===== src/rtl/regfile_cc.sv =====
// LC-3b general-purpose register file with N/Z/P condition codes and branch-enable latch.
// Two combinational read ports feed the ALU; writes, CC loads and BEN loads are independent per edge.
module regfile_cc #(
    parameter int WIDTH = 16,
    parameter int NREGS = 8,
    localparam int AW   = $clog2(NREGS)
) (
    input  logic             clk,
    input  logic             reset,
    input  logic [WIDTH-1:0] BUS,
    input  logic             LD_REG,
    input  logic [AW-1:0]    DR,
    input  logic [AW-1:0]    SR1,
    input  logic [AW-1:0]    SR2,
    input  logic             LD_CC,
    input  logic             LD_BEN,
    input  logic [2:0]       IR_NZP,
    output logic [WIDTH-1:0] SR1_out,
    output logic [WIDTH-1:0] SR2_out,
    output logic             N,
    output logic             Z,
    output logic             P,
    output logic             BEN
);

    logic [WIDTH-1:0] regs_q [NREGS];
    logic [WIDTH-1:0] regs_d [NREGS];
    logic [2:0]       nzp_q;
    logic [2:0]       nzp_d;
    logic             ben_q;
    logic             ben_d;

    // One-hot {n,z,p} classification of a two's-complement value.
    function automatic logic [2:0] cc_of(input logic [WIDTH-1:0] v);
        logic is_zero;
        is_zero = (v == {WIDTH{1'b0}});
        cc_of   = {v[WIDTH-1], is_zero, ~v[WIDTH-1] & ~is_zero};
    endfunction

    // Next-state for registers, condition codes and BEN; BEN always sees the pre-edge CCs.
    always_comb begin
        regs_d = regs_q;
        nzp_d  = nzp_q;
        ben_d  = ben_q;
        if (LD_REG) begin
            regs_d[DR] = BUS;
        end else begin
            regs_d = regs_q;
        end
        if (LD_CC) begin
            nzp_d = cc_of(BUS);
        end else begin
            nzp_d = nzp_q;
        end
        if (LD_BEN) begin
            ben_d = |(IR_NZP & nzp_q);
        end else begin
            ben_d = ben_q;
        end
    end

    // State registers; reset leaves CCs at Z so exactly one code is always set.
    always_ff @(posedge clk or posedge reset) begin
        if (reset) begin
            for (int i = 0; i < NREGS; i++) begin
                regs_q[i] <= {WIDTH{1'b0}};
            end
            nzp_q <= 3'b010;
            ben_q <= 1'b0;
        end else begin
            for (int i = 0; i < NREGS; i++) begin
                regs_q[i] <= regs_d[i];
            end
            nzp_q <= nzp_d;
            ben_q <= ben_d;
        end
    end

    assign SR1_out = regs_q[SR1];
    assign SR2_out = regs_q[SR2];
    assign N       = nzp_q[2];
    assign Z       = nzp_q[1];
    assign P       = nzp_q[0];
    assign BEN     = ben_q;

endmodule


===== config.mk =====
export PLATFORM = asap7
export DESIGN_NAME = regfile_cc
export DESIGN_NICKNAME = d
export VERILOG_FILES = /design/src/rtl/regfile_cc.sv
export SDC_FILE = /design/constraint.sdc
export NUM_CORES = 1
export LEC_CHECK = 0
export BUFFER_PORTS_ARGS = -buffer_cell BUFx2_ASAP7_75t_R
export CAP_MARGIN = 15
export CORE_MARGIN = 2
export CORE_UTILIZATION = 50
export CORNER = TC
export DETAILED_ROUTE_END_ITERATION = 12
export PLACE_DENSITY_LB_ADDON = 0.15
export REMOVE_ABC_BUFFERS = 1
export SYNTH_ARGS = -nofsm -noshare
export SYNTH_HDL_FRONTEND = slang
export SYNTH_SLANG_ARGS = --single-unit

===== constraint.sdc =====
# times in ps, capacitances in fF
create_clock -name clk -period 1380 [get_ports clk]
set_clock_uncertainty 5 [all_clocks]
set_input_delay 276 -clock clk [delete_from_list [all_inputs] [get_ports clk]]
set_output_delay 276 -clock clk [all_outputs]
set_load 1 [all_outputs]

==> summary.txt <==
Synth
  – Area fraction of the dominant cell type after synthesis: 40.84%
  – Number of warning messages in the yosys log: 1
  – Async set-reset flop share out of synthesis: 100.0%
  – Count of state elements after synthesis: 132
  – Post-synth top area cell: DFFASRHQNx1_ASAP7_75t_R
  – Cell variety after synth: 20
  – Part of the Yosys area used for sequential elements: 40.84%
  – Top cells by area, synth: DFFASRHQNx1_ASAP7_75t_R (41%), NAND2x1_ASAP7_75t_R (16%), OA21x2_ASAP7_75t_R (13%), OA211x2_ASAP7_75t_R (9.1%), AO21x1_ASAP7_75t_R (4.6%)
  – Ranking of synthesized cells by instance count: NAND2x1_ASAP7_75t_R (228), OA21x2_ASAP7_75t_R (162), DFFASRHQNx1_ASAP7_75t_R (132), OA211x2_ASAP7_75t_R (96), INVx1_ASAP7_75t_R (76)
  – Post-synthesis cell area: 122.5 µm²
  – Most common cell in the netlist: NAND2x1_ASAP7_75t_R
  – Synth Flop Type: DFFASRHQNx1_ASAP7_75t_R
  – Synthesized area divided by synthesized cell count: 0.1316 µm²
  – Number of standard cells after synthesis: 931

Route
  – Wire length per cell after detailed routing: 2.199 µm
  – Antenna Nets Post-Route: 0
  – Number of remaining DRC errors: 0
  – Routed via count: 8773
  – Final Routed Wirelength: 2.641 mm
  – Via-to-Cell Ratio: 7.305
  – Drt initial violations: 184
  – 1st-pass router iterations: 4

CTS
  – Buffers inserted during post-CTS setup optimization: 0
  – Clock insertion delay at the later pin of the skew report: 83 ps
  – Quantity of hold-fixing buffers added after cts: 0
  – Reg clk slew, reported paths: 14 ps
  – Clock buffer depth: 2
  – Total number of H-tree levels: 4
  – Number of clock sinks: 132
  – Post-cts resize count: 0
  – TritonCTS clock tree: built
  – TritonCTS Buffers: 17
  – Cell at the root of the clock tree: BUFx4_ASAP7_75t_R

Critical path
  – Critical path type: primary input to output pin
  – Worst r2r path cells: 3
  – Critical register-to-register path startpoint: nzp_q[0]
  – Slowest cell on crit path: BUFx3_ASAP7_75t_R
  – CP startpoint kind: primary input
  – Arrival time worst endpoint: 595 ps
  – Data required time of the worst path: 1099 ps
  – Critical path capture point type: output pin
  – FF-to-FF End: BEN
  – Crit path launch: SR1[1]
  – Most common cell on crit path: BUFx2_ASAP7_75t_R
  – Series of cell instances along the critical path: BUFx2, BUFx3, NAND2x1, OA211x2, OR3x1, OA21x2, BUFx2
  – FF-to-FF setup slack: 1229 ps
  – Max FO, Critical Path: 48
  – CP max stage delay: 83 ps

Floorplanning
  – Die height: 19.65 µm
  – Die width: 19.65 µm
  – Placeable core region: 239.3 µm²
  – Standard-cell rows: 57
  – Initial core utilization: 51.19%
  – I/O pin total: 69
  – Floorplan die area: 386.2 µm²

Placed design
  – Port buffer count: 68
  – DP HPWL: 1.607 mm
  – Number of cells after detailed placement: 1171
  – RD Place Congestion: 0.5466

Global route
  – Number of global-route vias before repair: 7445
  – Wire length of the first global-routing pass: 4.018 mm
  – Grt total ovfl: 0
  – Total Routing Usage GR: 8.086%
  – Largest net degree at the start of global routing: 80

Hold path
  – Hold Path Origin: regs_q[58]
  – Terminating pin of the worst hold path: regs_q[58]
  – Number of cells on the worst hold path: 2
  – Class of the tightest hold or removal check: register to register

STA
  – Hold Fails Final Rpt: 0
  – Pin slew with the least headroom to its limit: 237.8 ps
  – Final TNS setup: 0 ps
  – Post-route minimum period: 875.9 ps
  – Maximum clock frequency: 1142 MHz
  – Setup repair after global routing missed its margin: false
  – Final clock period utilization by the worst path: 63.47%
  – Setup violators final: 0
  – Number of slew-limit violations in the final report: 0
  – Max-Slew Margin vs Limit: 25.69%

Run status
  – Outcome: completed

Finish
  – Final Net Count: 1109
  – Cell Count, Final, Fillers Out: 1201
  – Antenna Cells: 0
  – Synth-to-layout area growth: 10.02%
  – Number of fill cells: 1315
  – Share of post-route cells with drive strength above 1: 34.68%

Power and ir drop
  – Leak pwr: 0.09019 µW
  – IR Drop Worst-Case VDD: 1031 µV
  – Power density cells: 2837 nW/µm²
  – Total chip power: 382.4 µW

Run
  – Max-cap violation count: 0
-- where the power goes --
group	internal [µW]	switching (µW)
logic	62.9	46.6
registers	132	21.5
clock network	76.3	42.7
-- per-stage QoR --
stage                     utilization [%]  setup WS, ps  hold WS [ps]  instance area, µm²
after floorplan                         -         596.6         61.24               120.1
after global placement              54.09         519.8         63.25               129.5
after detailed placement            54.09         517.1         65.05               129.5
after CTS                           56.32         516.6         64.96               134.8
after global routing                56.32         497.3         66.60               134.8
final                               56.32         504.1         65.04               134.8
-- worst max path at each step --
stage	endpoint	cells past startpoint
after floorplan	nzp_q[1]	1
after global placement	SR1_out[9]	7
after detailed placement	SR1_out[9]	7
after CTS	SR1_out[9]	7
after global routing	SR1_out[8]	7
final	SR1_out[9]	7
-- worst max-delay path, delay by kind of cell --
family,cells,cell delay [ps]
buffers and inverters,3,170
AND/OR/NAND/NOR,2,49
AO/OA/AOI/OAI,2,62
-- logic make-up after synthesis --
logic type | share of synthesized area (%)
flops | 40.84
simple gates | 22.02
buf+inv | 9.604
other cells | 0.03570
compound gates | 27.50
-- layer usage --
layer | wire, µm | part of all wire [%] | up-vias | track usage (%)
M1 | - | - | 3270 | -
M2 | 1102 | 42 | 4997 | 19.87
M3 | 1274 | 48 | 452 | 15.95
M4 | 212 | 8.0 | 54 | 2.092
M5 | 52 | 2.0 | 0 | 1.488
M6 | 0 | 0 | 0 | 0
M7 | 0 | 0 | - | 0
-- flip-flops by register name (all words and copies together) (netlist names) --
signal  cells
BEN         1
regs_q    128
nzp_q       3
-- cell usage in the layout, fill, tap and decap left out --
| cell | n |
|---|---|
| TIEHIx1_ASAP7_75t_R | 132 |
| BUFx10_ASAP7_75t_R | 19 |
| BUFx4_ASAP7_75t_R | 1 |
| BUFx8_ASAP7_75t_R | 6 |
| INVx3_ASAP7_75t_R | 1 |
| OA211x2_ASAP7_75t_R | 96 |
| OR3x1_ASAP7_75t_R | 36 |
| DFFASRHQNx1_ASAP7_75t_R | 132 |
| OA21x2_ASAP7_75t_R | 162 |
| BUFx3_ASAP7_75t_R | 12 |
| INVx2_ASAP7_75t_R | 5 |
| BUFx2_ASAP7_75t_R | 71 |
| INVx1_ASAP7_75t_R | 75 |
| OR2x2_ASAP7_75t_R | 1 |
| INVx4_ASAP7_75t_R | 1 |
| NOR2x1_ASAP7_75t_R | 33 |
| NAND2x1_ASAP7_75t_R | 228 |
| AO21x1_ASAP7_75t_R | 65 |
| OR4x1_ASAP7_75t_R | 8 |
| AO222x2_ASAP7_75t_R | 1 |
| AO21x2_ASAP7_75t_R | 1 |
| AND3x1_ASAP7_75t_R | 1 |
-- final cells by class --
| type | instances | area [µm²] | share of cell area (%) |
|---|---|---|---|
| Clock inverter | 1 | 0.07290 | 0.05408 |
| Clock buffer | 29 | 5.249 | 3.894 |
| Tap cell | 114 | 3.324 | 2.466 |
| Tie cell | 132 | 5.774 | 4.283 |
| Multi-Input combinational cell | 632 | 60.67 | 45.01 |
| Timing Repair Buffer | 80 | 6.007 | 4.456 |
| Inverter | 81 | 3.660 | 2.715 |
| Sequential cell | 132 | 50.04 | 37.12 |
Power figures use the tool's default switching activity.
